--- src/rtl/mp_addsub_sequencer_if.sv ---
// Request/response bundle for mp_addsub_sequencer: operand handshake in, result handshake out.
// master drives requests and accepts results; slave is the sequencer side.
interface mp_addsub_sequencer_if #(
  parameter int WORDS = 4
);
  localparam int W = 16 * WORDS;

  logic         in_valid;
  logic         in_ready;
  logic [W-1:0] a;
  logic [W-1:0] b;
  logic         sub;
  logic         out_valid;
  logic         out_ready;
  logic [W-1:0] sum;
  logic         cout;
  logic         ovf;

  modport master (
    output in_valid, a, b, sub, out_ready,
    input  in_ready, out_valid, sum, cout, ovf
  );

  modport slave (
    input  in_valid, a, b, sub, out_ready,
    output in_ready, out_valid, sum, cout, ovf
  );
endinterface

--- src/rtl/mp_addsub_sequencer.sv ---
// Multi-precision add/subtract sequencer: one 16-bit Kogge-Stone adder reused over WORDS slices, LSW first.
// Optional macro MPADD_SAT_EN saturates the result to the signed extreme on overflow.
module kogge_stone_adder_16 (
  input  logic [15:0] a,
  input  logic [15:0] b,
  input  logic        cin,
  output logic [15:0] sum,
  output logic        cout
);
  logic [15:0] gl [5];
  logic [15:0] pl [5];

  // Cin is folded into bit 0's generate so the prefix tree yields carry-into-bit directly.
  always_comb begin
    gl[0] = a & b;
    pl[0] = a ^ b;
    gl[0][0] = gl[0][0] | (pl[0][0] & cin);
    for (int lvl = 0; lvl < 4; lvl++) begin
      for (int i = 0; i < 16; i++) begin
        if (i >= (1 << lvl)) begin
          gl[lvl+1][i] = gl[lvl][i] | (pl[lvl][i] & gl[lvl][i - (1 << lvl)]);
          pl[lvl+1][i] = pl[lvl][i] & pl[lvl][i - (1 << lvl)];
        end else begin
          gl[lvl+1][i] = gl[lvl][i];
          pl[lvl+1][i] = pl[lvl][i];
        end
      end
    end
    sum  = pl[0] ^ {gl[4][14:0], cin};
    cout = gl[4][15];
  end
endmodule

module mp_addsub_sequencer #(
  parameter int WORDS = 4
) (
  input logic                  clk,
  input logic                  rst_n,
  mp_addsub_sequencer_if.slave bus
);
  localparam int W  = 16 * WORDS;
  localparam int IW = (WORDS > 1) ? $clog2(WORDS) : 1;

  typedef enum logic [1:0] {IDLE, RUN, DONE} state_t;

  state_t         state, state_next;
  logic [W-1:0]   a_reg, b_reg, sum_reg;
  logic           sub_reg, carry, cout_reg, ovf_reg;
  logic [IW-1:0]  idx;
  logic [15:0]    a_slice, b_slice, s_slice;
  logic           c_slice, ovf_slice, last_slice;

  always_comb begin
    a_slice    = a_reg[16*idx +: 16];
    b_slice    = b_reg[16*idx +: 16] ^ {16{sub_reg}};
    ovf_slice  = (a_slice[15] == b_slice[15]) && (s_slice[15] != a_slice[15]);
    last_slice = (idx == IW'(WORDS - 1));
  end

  kogge_stone_adder_16 u_adder (
    .a    (a_slice),
    .b    (b_slice),
    .cin  (carry),
    .sum  (s_slice),
    .cout (c_slice)
  );

  always_ff @(posedge clk or negedge rst_n) begin
    if (!rst_n) state <= IDLE;
    else        state <= state_next;
  end

  always_comb begin
    state_next    = state;
    bus.in_ready  = 1'b0;
    bus.out_valid = 1'b0;
    case (state)
      IDLE: begin
        bus.in_ready = 1'b1;
        if (bus.in_valid) state_next = RUN;
      end
      RUN: begin
        if (last_slice) state_next = DONE;
      end
      DONE: begin
        bus.out_valid = 1'b1;
        if (bus.out_ready) state_next = IDLE;
      end
      default: state_next = IDLE;
    endcase
  end

  // Carry register starts at sub so subtraction is A + ~B + 1 across the whole word.
  always_ff @(posedge clk or negedge rst_n) begin
    if (!rst_n) begin
      a_reg    <= '0;
      b_reg    <= '0;
      sub_reg  <= 1'b0;
      carry    <= 1'b0;
      idx      <= '0;
      sum_reg  <= '0;
      cout_reg <= 1'b0;
      ovf_reg  <= 1'b0;
    end else begin
      case (state)
        IDLE: begin
          if (bus.in_valid) begin
            a_reg   <= bus.a;
            b_reg   <= bus.b;
            sub_reg <= bus.sub;
            carry   <= bus.sub;
            idx     <= '0;
          end
        end
        RUN: begin
          sum_reg[16*idx +: 16] <= s_slice;
          carry <= c_slice;
          idx   <= idx + 1'b1;
          if (last_slice) begin
            cout_reg <= c_slice;
            ovf_reg  <= ovf_slice;
`ifdef MPADD_SAT_EN
            if (ovf_slice)
              sum_reg <= a_reg[W-1] ? {1'b1, {(W-1){1'b0}}} : {1'b0, {(W-1){1'b1}}};
`endif
          end
        end
        default: ;
      endcase
    end
  end

  always_comb begin
    bus.sum  = sum_reg;
    bus.cout = cout_reg;
    bus.ovf  = ovf_reg;
  end
endmodule
--- src/flat_wrapper.sv ---
// flat-port wrapper written by rule: the top's interface ports become plain ports
module mp_addsub_sequencer_flat 
#(
  parameter int WORDS = 4
)
  (clk, rst_n, bus_in_valid, bus_a, bus_b, bus_sub, bus_out_ready, bus_in_ready, bus_out_valid, bus_sum, bus_cout, bus_ovf);
  mp_addsub_sequencer_if #(.WORDS(WORDS)) bus_i ();
  input logic clk;
  input logic rst_n;
  input wire logic [$bits(bus_i.in_valid)-1:0] bus_in_valid;
  input wire logic [$bits(bus_i.a)-1:0] bus_a;
  input wire logic [$bits(bus_i.b)-1:0] bus_b;
  input wire logic [$bits(bus_i.sub)-1:0] bus_sub;
  input wire logic [$bits(bus_i.out_ready)-1:0] bus_out_ready;
  output wire logic [$bits(bus_i.in_ready)-1:0] bus_in_ready;
  output wire logic [$bits(bus_i.out_valid)-1:0] bus_out_valid;
  output wire logic [$bits(bus_i.sum)-1:0] bus_sum;
  output wire logic [$bits(bus_i.cout)-1:0] bus_cout;
  output wire logic [$bits(bus_i.ovf)-1:0] bus_ovf;
  assign bus_i.in_valid = bus_in_valid;
  assign bus_i.a = bus_a;
  assign bus_i.b = bus_b;
  assign bus_i.sub = bus_sub;
  assign bus_i.out_ready = bus_out_ready;
  assign bus_in_ready = bus_i.in_ready;
  assign bus_out_valid = bus_i.out_valid;
  assign bus_sum = bus_i.sum;
  assign bus_cout = bus_i.cout;
  assign bus_ovf = bus_i.ovf;
  mp_addsub_sequencer #(.WORDS(WORDS)) u_core (.clk(clk), .rst_n(rst_n), .bus(bus_i));
endmodule
--- config.mk ---
export PLATFORM = asap7
export DESIGN_NAME = mp_addsub_sequencer_flat
export DESIGN_NICKNAME = d
export VERILOG_FILES = /design/src/rtl/mp_addsub_sequencer_if.sv /design/src/rtl/mp_addsub_sequencer.sv /design/src/flat_wrapper.sv
export SDC_FILE = /design/constraint.sdc
export NUM_CORES = 1
export LEC_CHECK = 0
export ABC_CLOCK_PERIOD_IN_PS = 1890
export BUFFER_PORTS_ARGS = -buffer_cell BUFx2_ASAP7_75t_R
export CAP_MARGIN = 20
export CORE_MARGIN = 1
export CORE_UTILIZATION = 50
export CORNER = WC
export DETAILED_ROUTE_END_ITERATION = 7
export PLACE_DENSITY = 0.72
export SLEW_MARGIN = 20
export SYNTH_ARGS = -nofsm -noshare
export SYNTH_HDL_FRONTEND = slang
export SYNTH_SLANG_ARGS = --single-unit
--- constraint.sdc ---
# times in ps, capacitances in fF
create_clock -name clk -period 1890 [get_ports clk]
set_clock_uncertainty 15 [all_clocks]
set_input_delay 378 -clock clk [delete_from_list [all_inputs] [get_ports clk]]
set_output_delay 378 -clock clk [all_outputs]
set_load 10 [all_outputs]
==> metrics.csv, run 1 <==
metric,value,unit
status,finished clean,
worst_min_path_start,u_core.bus.sum[32]$_DFFE_PN0P_,
postCtsHoldBufs,0,
clock_sinks,200,
routability_congestion,0.573,
finish.cell_count_without_fillers,1723,
ys.flop_type,DFFASRHQNx1,
postSynthAreaPerCell,0.151,um^2
syn_area,184,um^2
coreArea,361,um^2
clk_transition_reported_paths,28,ps
maxSlewHeadroom,0.251,
die_area,448,um^2
synth_area_leaders,"DFFASRHQNx1 41%, AO211x2 8.4%, AO21x1 7.7%",
global_route.usage.total,0.102,
timing.critical_path.arrival,1115,ps
core.rowCount,70,
critPathLaunchType,register,
port_buffers,200,
cts.root.buffer_cell,BUFx4,
synth_async_sr_flop_share,1.00,
die_height,21.2,um
layout_worst_path_cycle_share,0.536,
number_of_register_bits_inferred_by_synthesis,200,
boundaryPins,201,
die_width,21.2,um
maxSlewViolCount,0,
detailedRoute.firstPassIterationCount,4,
tritoncts.num_buffers,17,
synth_area_leader_cell,DFFASRHQNx1,
rr_worst_depth,15,
clock_tree.buffer_depth,2,
avgRoutedWirePerCell,2.21,um
hold_path_class,reg2reg,
synth.cells.most_frequent,"200 x DFFASRHQNx1, 162 x AO21x1, 138 x NOR2x1, 94 x AND2x2, 84 x INVx1",
insertedDiodeCount,0,
cts_htree_levels,4,
critical_path.max_fanout,61,
overflow,0,
report.final.hold_viol_count,0,
grt_pass1_wl,5910,um
nNetsFinal,1706,
multi_input_area,95.9,um^2
grt_start_max_net_pins,86,
dpl_worst_slack,884,ps
route.detailed.drc,0,
timing_worst_setup_path_type,reg2reg,
nFillCells,1934,
fin_setup_tns,0,ps
number_of_vias_per_cell,7.13,
cp_data_required_time,1993,ps
r2r_setup_slack,878,ps
detailedRoute.firstIterationViolations,371,
vias,12300,
synth_xor_xnor_area_share,0.0266,
worst_slack,878,ps
synth_comb_area_leader,compound AO/OA/AOI/OAI gates,
max_clock_freq,988,MHz
regArea,75.8,um^2
clock_tree_from_tritoncts,built,
syn2layout_area_growth,14.7,%
dp.cells,1687,
rsz0062_at_grt,no,
postRouteAntennaNets,0,
rr_startpoint,u_core.idx[0]$_DFFE_PN0P_,
critical_path.reg2reg.endpoint,u_core.bus.sum[62]$_DFFE_PN0P_,
synth_largest_type_area_fraction,0.413,
max-cap-violations,0,
wirelength,3800,um
synth_sequential_area_ratio,0.413,
yosysMostFrequentCell,DFFASRHQNx1,
adder_cell_area_share_of_the_yosys_netlist,0.00936,
postCtsResizedCells,0,
worstSetupEndpoint,u_core.bus.sum[62]$_DFFE_PN0P_,
post_route_cells_drive_above_1_share,0.365,
clk_latency,130,ps
first_global_vias,10900,
post-cts-setup-buffers,0,
timing_worst_slew_pin_value,240,ps
setup_violations,0,
post_synth_and_or_nand_nor_area_fraction,0.182,
cp-startpoint,u_core.idx[0]$_DFFE_PN0P_,
synthCells,1216,
unique_masters_post_synth,42,
dp.final_hpwl,2900,um
synth_warnings,1,
start_util,0.509,
setup.worst_path.end_class,register,
synth_compound_gate_area_share,0.304,
post-route-min-period,1012,ps
critical path, stage by stage (launching register included):
cell and delay, ps:
DFFASRHQNx1 83, BUFx5 88, INVx3 101, OA211x2 102
AO21x1 37, XNOR2x2 48, FAx1 49, FAx1 66
INVx1 38, OR3x1 48, AO221x1 58, AO32x1 58
AND3x1 36, OR3x1 44, OA211x2 67, OA21x2 42
area by class of cell:
class,instances,share of cell area
inverter,86,0.0185
clock inverter,9,0.00394
multi-input combinational,845,0.455
sequential,200,0.360
tie,200,0.0415
timing repair buffer,221,0.0833
clock buffer,22,0.0188
tap,140,0.0194
worst min-delay path by stage:
stage	end	slack, ps	cells after the start
3_3_place_gp	u_core.bus.sum[32]$_DFFE_PN0P_	87	2
6_report	u_core.bus.sum[32]$_DFFE_PN0P_	87	2
4_1_cts	u_core.bus.sum[13]$_DFFE_PN0P_	88	2
5_1_grt	u_core.bus.sum[32]$_DFFE_PN0P_	89	2
2_1_floorplan	u_core.bus.sum[12]$_DFFE_PN0P_	85	2
3_5_place_dp	u_core.bus.sum[32]$_DFFE_PN0P_	88	2
per-stage QoR:
step                      instance area, um^2   util  hold slack (ps)
after floorplan                           192      -             85.0
after global placement                    205  0.566             87.0
after detailed placement                  205  0.566             87.9
after CTS                                 209  0.580             88.0
after global routing                      211  0.583             89.4
final                                     211  0.583             87.2
cells in the final DEF (no fill, tap or decap), types with 3 or more instances in the layout:
cell	n
XNOR2x1	5
BUFx6f	3
AO22x1	13
BUFx5	5
XOR2x2	7
AOI22x1	3
OA211x2	35
OAI21x1	4
TIEHIx1	200
AOI211x1	45
OR2x2	17
OR3x1	17
AND2x2	94
INVx3	4
OA21x2	67
NOR2x1	138
OAI22x1	7
AOI21x1	13
XNOR2x2	18
NAND2x1	82
BUFx10	17
OR5x1	5
AO221x1	8
BUFx2	210
AND2x4	4
OA22x2	3
AO21x1	162
OR4x1	3
INVx1	84
MAJx2	10
AO211x2	66
DFFASRHQNx1	200
AND3x1	10
INVx5	4
logic make-up after synthesis:
kind of cell / count (synthesis)
DFF: 200
buffers and inverters: 170
other: 1
and+or+nand+nor: 373
xor gates and xnor gates: 30
adders and majority gates: 12
AOI/OAI and AO/OA: 430
metal layers:
| metal | vias to the layer above | routed length, um | track usage |
|---|---|---|---|
| M1 | 4676 | - | - |
| M2 | 6755 | 1590 | 0.265 |
| M3 | 754 | 1700 | 0.183 |
| M4 | 97 | 392 | 0.0310 |
| M5 | 0 | 114 | 0.0275 |
| M6 | 0 | 0 | 0 |
| M7 | - | 0 | 0 |
Power of run 1 is not shown: default switching activity piles up to over one toggle a cycle in this logic, so the estimate is an artifact.
==> run 2: changes to the inputs <==
--- a/config.mk
+++ b/config.mk
@@ -5,14 +5,14 @@
 export SDC_FILE = /design/constraint.sdc
 export NUM_CORES = 1
 export LEC_CHECK = 0
-export ABC_CLOCK_PERIOD_IN_PS = 1890
+export ABC_CLOCK_PERIOD_IN_PS = 860
 export BUFFER_PORTS_ARGS = -buffer_cell BUFx2_ASAP7_75t_R
 export CAP_MARGIN = 20
 export CORE_MARGIN = 1
 export CORE_UTILIZATION = 50
 export CORNER = WC
 export DETAILED_ROUTE_END_ITERATION = 7
-export PLACE_DENSITY = 0.72
+export PLACE_DENSITY = 0.75
 export SLEW_MARGIN = 20
 export SYNTH_ARGS = -nofsm -noshare
 export SYNTH_HDL_FRONTEND = slang
==> constraint.sdc (replaced) <==
# times in ps, capacitances in fF
create_clock -name clk -period 860 [get_ports clk]
set_clock_uncertainty 15 [all_clocks]
set_input_delay 172 -clock clk [delete_from_list [all_inputs] [get_ports clk]]
set_output_delay 172 -clock clk [all_outputs]
set_load 10 [all_outputs]
==> run 2 against run 1 <==
Against the previous run:
- hold slack lost 41 ps
- clock-buffer cell count grew 3
- non-clock buffer count grew 7
- via count grew 1.8%
- critical path type unchanged
- critical endpoint unchanged
- critical path depth shrank 4
- first-iteration DRC count shrank 2.4%
- die area is the same
- setup slack lost 850 ps
- final cell count grew 0.46%
==> metrics.csv, run 2 (same netlist as run 1, synthesis figures left out) <==
metric,value,unit
grt_pass1_wl,6080,um
rsz0062_at_grt,no,
clock_tree.buffer_depth,2,
status,finished clean,
rr_worst_depth,11,
layout_worst_path_cycle_share,0.967,
avgRoutedWirePerCell,2.23,um
first_global_vias,11400,
route.detailed.drc,0,
max_clock_freq,1200,MHz
dp.final_hpwl,3030,um
syn2layout_area_growth,14.8,%
r2r_setup_slack,29,ps
clk_latency,131,ps
fin_util,0.584,
rr_startpoint,u_core.idx[0]$_DFFE_PN0P_,
grt_start_max_net_pins,76,
detailedRoute.firstPassIterationCount,4,
post_route_cells_drive_above_1_share,0.368,
cts_htree_levels,4,
setup_violations,0,
layout_common_cells,"220 x BUFx2, 200 x DFFASRHQNx1, 200 x TIEHIx1, 162 x AO21x1, 138 x NOR2x1",
fin_setup_tns,0,ps
nFillCells,1909,
postRouteAntennaNets,0,
boundaryPins,201,
critical_path.reg2reg.endpoint,u_core.bus.sum[62]$_DFFE_PN0P_,
timing_worst_slew_pin_value,260,ps
timing.critical_path.cells,"BUFx2, BUFx5, OA211x2, OR4x1, AO22x1, AO221x1, AO32x1, AND3x1, OR3x1, OA211x2, OA21x2",
overflow,0,
path_delay_family,compound AO/OA/AOI/OAI gates,
global_route.usage.total,0.105,
report.final.hold_viol_count,0,
timing_worst_setup_path_type,reg2reg,
cts.root.buffer_cell,BUFx4,
tritoncts.num_buffers,17,
port_buffers,200,
die_area,448,um^2
critical-path-max-stage-delay,114,ps
critPathLaunchType,register,
critical-path-slowest-cell,OA211x2,
critical_path.max_fanout,48,
vias,12500,
hold_path_class,in2async,
cp_data_required_time,961,ps
timing.critical_path.buf_inv,2,
nNetsFinal,1713,
m4_wirelength,414,um
clk_transition_reported_paths,27,ps
clock_tree_from_tritoncts,built,
most_common_cell_after_layout_fill_and_taps_aside,BUFx2,
max-cap-violations,0,
post-cts-setup-buffers,0,
detail_route.wirelength.m2,1590,um
worst_slack,28.7,ps
timing.critical_path.arrival,933,ps
regArea,75.8,um^2
setup.worst_path.end_class,register,
clock_sinks,200,
multi_input_area,95.9,um^2
final_area,211,um^2
die_height,21.2,um
cp_common_cell,OA211x2,
wirelength,3860,um
dpl_worst_slack,34.1,ps
number_of_vias_per_cell,7.23,
insertedDiodeCount,0,
start_util,0.509,
maxSlewHeadroom,0.189,
detailedRoute.firstIterationViolations,362,
post-route-min-period,831,ps
dpl-instance-area,206,um^2
coreArea,361,um^2
core.rowCount,70,
m3_length,1770,um
die_width,21.2,um
routability_congestion,0.575,
maxSlewViolCount,0,
==> run 2: cell count changes in the layout (fill, tap and decap cells not counted), sizes merged <==
cell,before,now
BUF,243,253
INV,95,93
==> run 2: worst register-to-register path, stage delays in order, from the launching register on <==
cell and delay (ps):
DFFASRHQNx1 107, BUFx2 63, BUFx5 83, OA211x2 144
OR4x1 63, AO22x1 44, AO221x1 57, AO32x1 61
AND3x1 35, OR3x1 44, OA211x2 63, OA21x2 40
==> run 2: metal layers <==
metal,up-vias,GRT usage,share of wire
M1,4690,-,-
M2,6939,0.272,0.41
M3,789,0.192,0.46
M4,89,0.0326,0.11
M5,0,0.0220,0.023
M6,0,0,0
M7,-,0,0
==> run 2: what timing repair did <==
action                     CTS  global route
gates resized for setup      0             0
setup endpoints to repair    0             5
hold buffers                 0             0
hold endpoints to repair     0             0
==> run 2: per-stage QoR <==
| stage | hold slack [ps] | std cells |
|---|---|---|
| 5_1_grt | 37.3 | 1731 |
| 2_1_floorplan | 85.0 | 1415 |
| 6_report | 45.8 | 1731 |
| 4_1_cts | 44.2 | 1731 |
| 3_3_place_gp | 87.2 | 1697 |
| 3_5_place_dp | 88.4 | 1699 |
==> run 2: final cells by class <==
type | instances | share of cell area
Multi-Input combinational cell | 845 | 0.455
Sequential cell | 200 | 0.359
Timing Repair Buffer | 228 | 0.0825
Tie cell | 200 | 0.0415
Clock buffer | 25 | 0.0208
Tap cell | 140 | 0.0194
Inverter | 86 | 0.0185
Clock inverter | 7 | 0.00339
==> run 2: worst max path at each step <==
stage	from	end	slack [ps]	depth (start not counted)
2_1_floorplan	u_core.idx[1]$_DFFE_PN0P_	u_core.bus.sum[62]$_DFFE_PN0P_	0.09	17
3_3_place_gp	u_core.idx[1]$_DFFE_PN0P_	u_core.bus.sum[40]$_DFFE_PN0P_	52	15
3_5_place_dp	u_core.idx[1]$_DFFE_PN0P_	u_core.bus.sum[24]$_DFFE_PN0P_	34	15
4_1_cts	u_core.idx[1]$_DFFE_PN0P_	u_core.bus.sum[62]$_DFFE_PN0P_	28	15
5_1_grt	u_core.idx[1]$_DFFE_PN0P_	u_core.bus.sum[62]$_DFFE_PN0P_	5	15
6_report	u_core.idx[0]$_DFFE_PN0P_	u_core.bus.sum[62]$_DFFE_PN0P_	29	11
Power of run 2 is left out for the same reason.
==> run 3: changes to the inputs <==
--- a/config.mk
+++ b/config.mk
@@ -9,10 +9,9 @@
 export BUFFER_PORTS_ARGS = -buffer_cell BUFx2_ASAP7_75t_R
 export CAP_MARGIN = 20
 export CORE_MARGIN = 1
-export CORE_UTILIZATION = 50
+export CORE_UTILIZATION = 30
 export CORNER = WC
 export DETAILED_ROUTE_END_ITERATION = 7
-export PLACE_DENSITY = 0.75
 export SLEW_MARGIN = 20
 export SYNTH_ARGS = -nofsm -noshare
 export SYNTH_HDL_FRONTEND = slang
==> run 3 against run 2 <==
Against the previous run:
- utilization fell by 23 points
- register-to-register slack got worse by 7 ps
- critical path depth rose by 1
- via count fell by 0.85%
- setup slack got worse by 7.1 ps
- die area rose by 60%
- global-route usage fell by 3.0 points
- sequential share of layout area fell by 0.58 points
- non-clock buffer count rose by 3
- routed wire length rose by 14%
- clock-buffer cell count fell by 2
- sequential cell count did not move
- critical path type unchanged
==> metrics.csv, run 3 (same netlist as run 1, synthesis figures left out) <==
metric,value,unit
post-route-min-period,838,ps
max_clock_freq,1190,MHz
layout_worst_path_cycle_share,0.975,
critical_path.max_fanout,51,
hold_path_class,in2reg,
rsz0062_at_grt,no,
routability_congestion,0.572,
detailedRoute.firstPassIterationCount,3,
timing.critical_path.arrival,904,ps
cts.root.buffer_cell,BUFx8,
layout_common_cells,"215 x BUFx2, 200 x DFFASRHQNx1, 200 x TIEHIx1, 162 x AO21x1, 138 x NOR2x1",
clk_latency,129,ps
timing_worst_slew_pin_value,233,ps
tritoncts.num_buffers,17,
cts_htree_levels,4,
boundaryPins,201,
nNetsFinal,1716,
core.rowCount,91,
vias,12400,
clk_transition_reported_paths,22,ps
global_route.usage.total,0.0753,
report.final.hold_viol_count,0,
nFillCells,2901,
overflow,0,
number_of_vias_per_cell,7.00,
dp.final_hpwl,3430,um
clock_tree_from_tritoncts,built,
die_width,26.7,um
grt_start_max_net_pins,83,
timing_worst_setup_path_type,reg2reg,
port_buffers,200,
status,finished clean,
maxSlewViolCount,0,
most_common_cell_after_layout_fill_and_taps_aside,BUFx2,
post_route_cells_drive_above_1_share,0.368,
coreArea,606,um^2
setup.worst_path.end_class,register,
insertedDiodeCount,0,
postRouteAntennaNets,0,
die_area,716,um^2
first_global_vias,11200,
wirelength,4420,um
die_height,26.7,um
route.detailed.drc,0,
maxSlewHeadroom,0.273,
critPathLaunchType,register,
grt_pass1_wl,6600,um
setup_violations,0,
start_util,0.303,
detailedRoute.firstIterationViolations,303,
syn2layout_area_growth,16.7,%
avgRoutedWirePerCell,2.49,um
clock_sinks,200,
cp_data_required_time,926,ps
max-cap-violations,0,
clock_tree.buffer_depth,2,
fin_setup_tns,0,ps
-- run 3: final cells by class --
cell class	count	area, um^2	area share
clock buffer	23	6.24	0.0291
clock inverter	5	0.467	0.00218
inverter	86	3.89	0.0182
multi-input combinational	845	95.9	0.447
sequential	200	75.8	0.354
tap	182	5.31	0.0248
tie	200	8.75	0.0408
timing repair buffer	231	18.0	0.0841
-- run 3: worst paths after layout --
path / start / end / slack [ps] / depth (start not counted)
worst min register to register: u_core.bus.sum[32]$_DFFE_PN0P_ / u_core.bus.sum[32]$_DFFE_PN0P_ / 88 / 2
max in group asynchronous: rst_n / u_core.bus.sum[63]$_DFFE_PN0P_ / 560 / 2
worst max-delay path: u_core.idx[1]$_DFFE_PN0P_ / u_core.bus.sum[15]$_DFFE_PN0P_ / 22 / 12
worst min-delay path: bus_a[24] / u_core.a_reg[24]$_DFFE_PN0P_ / 59 / 2
worst max register to register: u_core.idx[1]$_DFFE_PN0P_ / u_core.bus.sum[15]$_DFFE_PN0P_ / 22 / 12
min in group asynchronous: rst_n / u_core.bus.sum[34]$_DFFE_PN0P_ / 68 / 1
-- run 3: repair_timing --
action,in CTS,in global routing
gates resized for setup,0,1
setup buffers,0,3
endpoints found under the setup margin,0,25
hold buffers,0,0
-- run 3: per-layer routing --
layer | GRT usage | up-vias | wire, um
M1 | - | 4692 | -
M2 | 0.188 | 6976 | 1910
M7 | 0 | - | 0
M5 | 0.0215 | 0 | 138
M6 | 0 | 0 | 0
M4 | 0.0277 | 108 | 418
M3 | 0.135 | 625 | 1950
-- run 3: worst max-delay path, stage by stage, from the launching register on --
cell and delay [ps]:
DFFASRHQNx1 111, BUFx2 55, INVx8 32, BUFx6f 64
AOI211x1 87, OA211x2 80, OR5x1 73, OA21x2 37
OA211x2 51, OA22x2 45, OA21x2 35, XNOR2x1 34
OA21x2 42
-- run 3: stage by stage --
step / utilization / instances / instance area, um^2 / hold slack, ps / setup WS, ps
finish: 0.354 / 1772 / 214 / 59.0 / 21.6
global route: 0.354 / 1772 / 214 / 50.9 / 8.18
CTS: 0.352 / 1765 / 213 / 58.2 / 4.89
detailed placement: 0.341 / 1737 / 207 / 87.3 / 10.8
global placement: 0.341 / 1737 / 207 / 87.1 / 24.3
floorplan: - / 1415 / 193 / 85.0 / 0.0894
Power of run 3 is left out for the same reason.
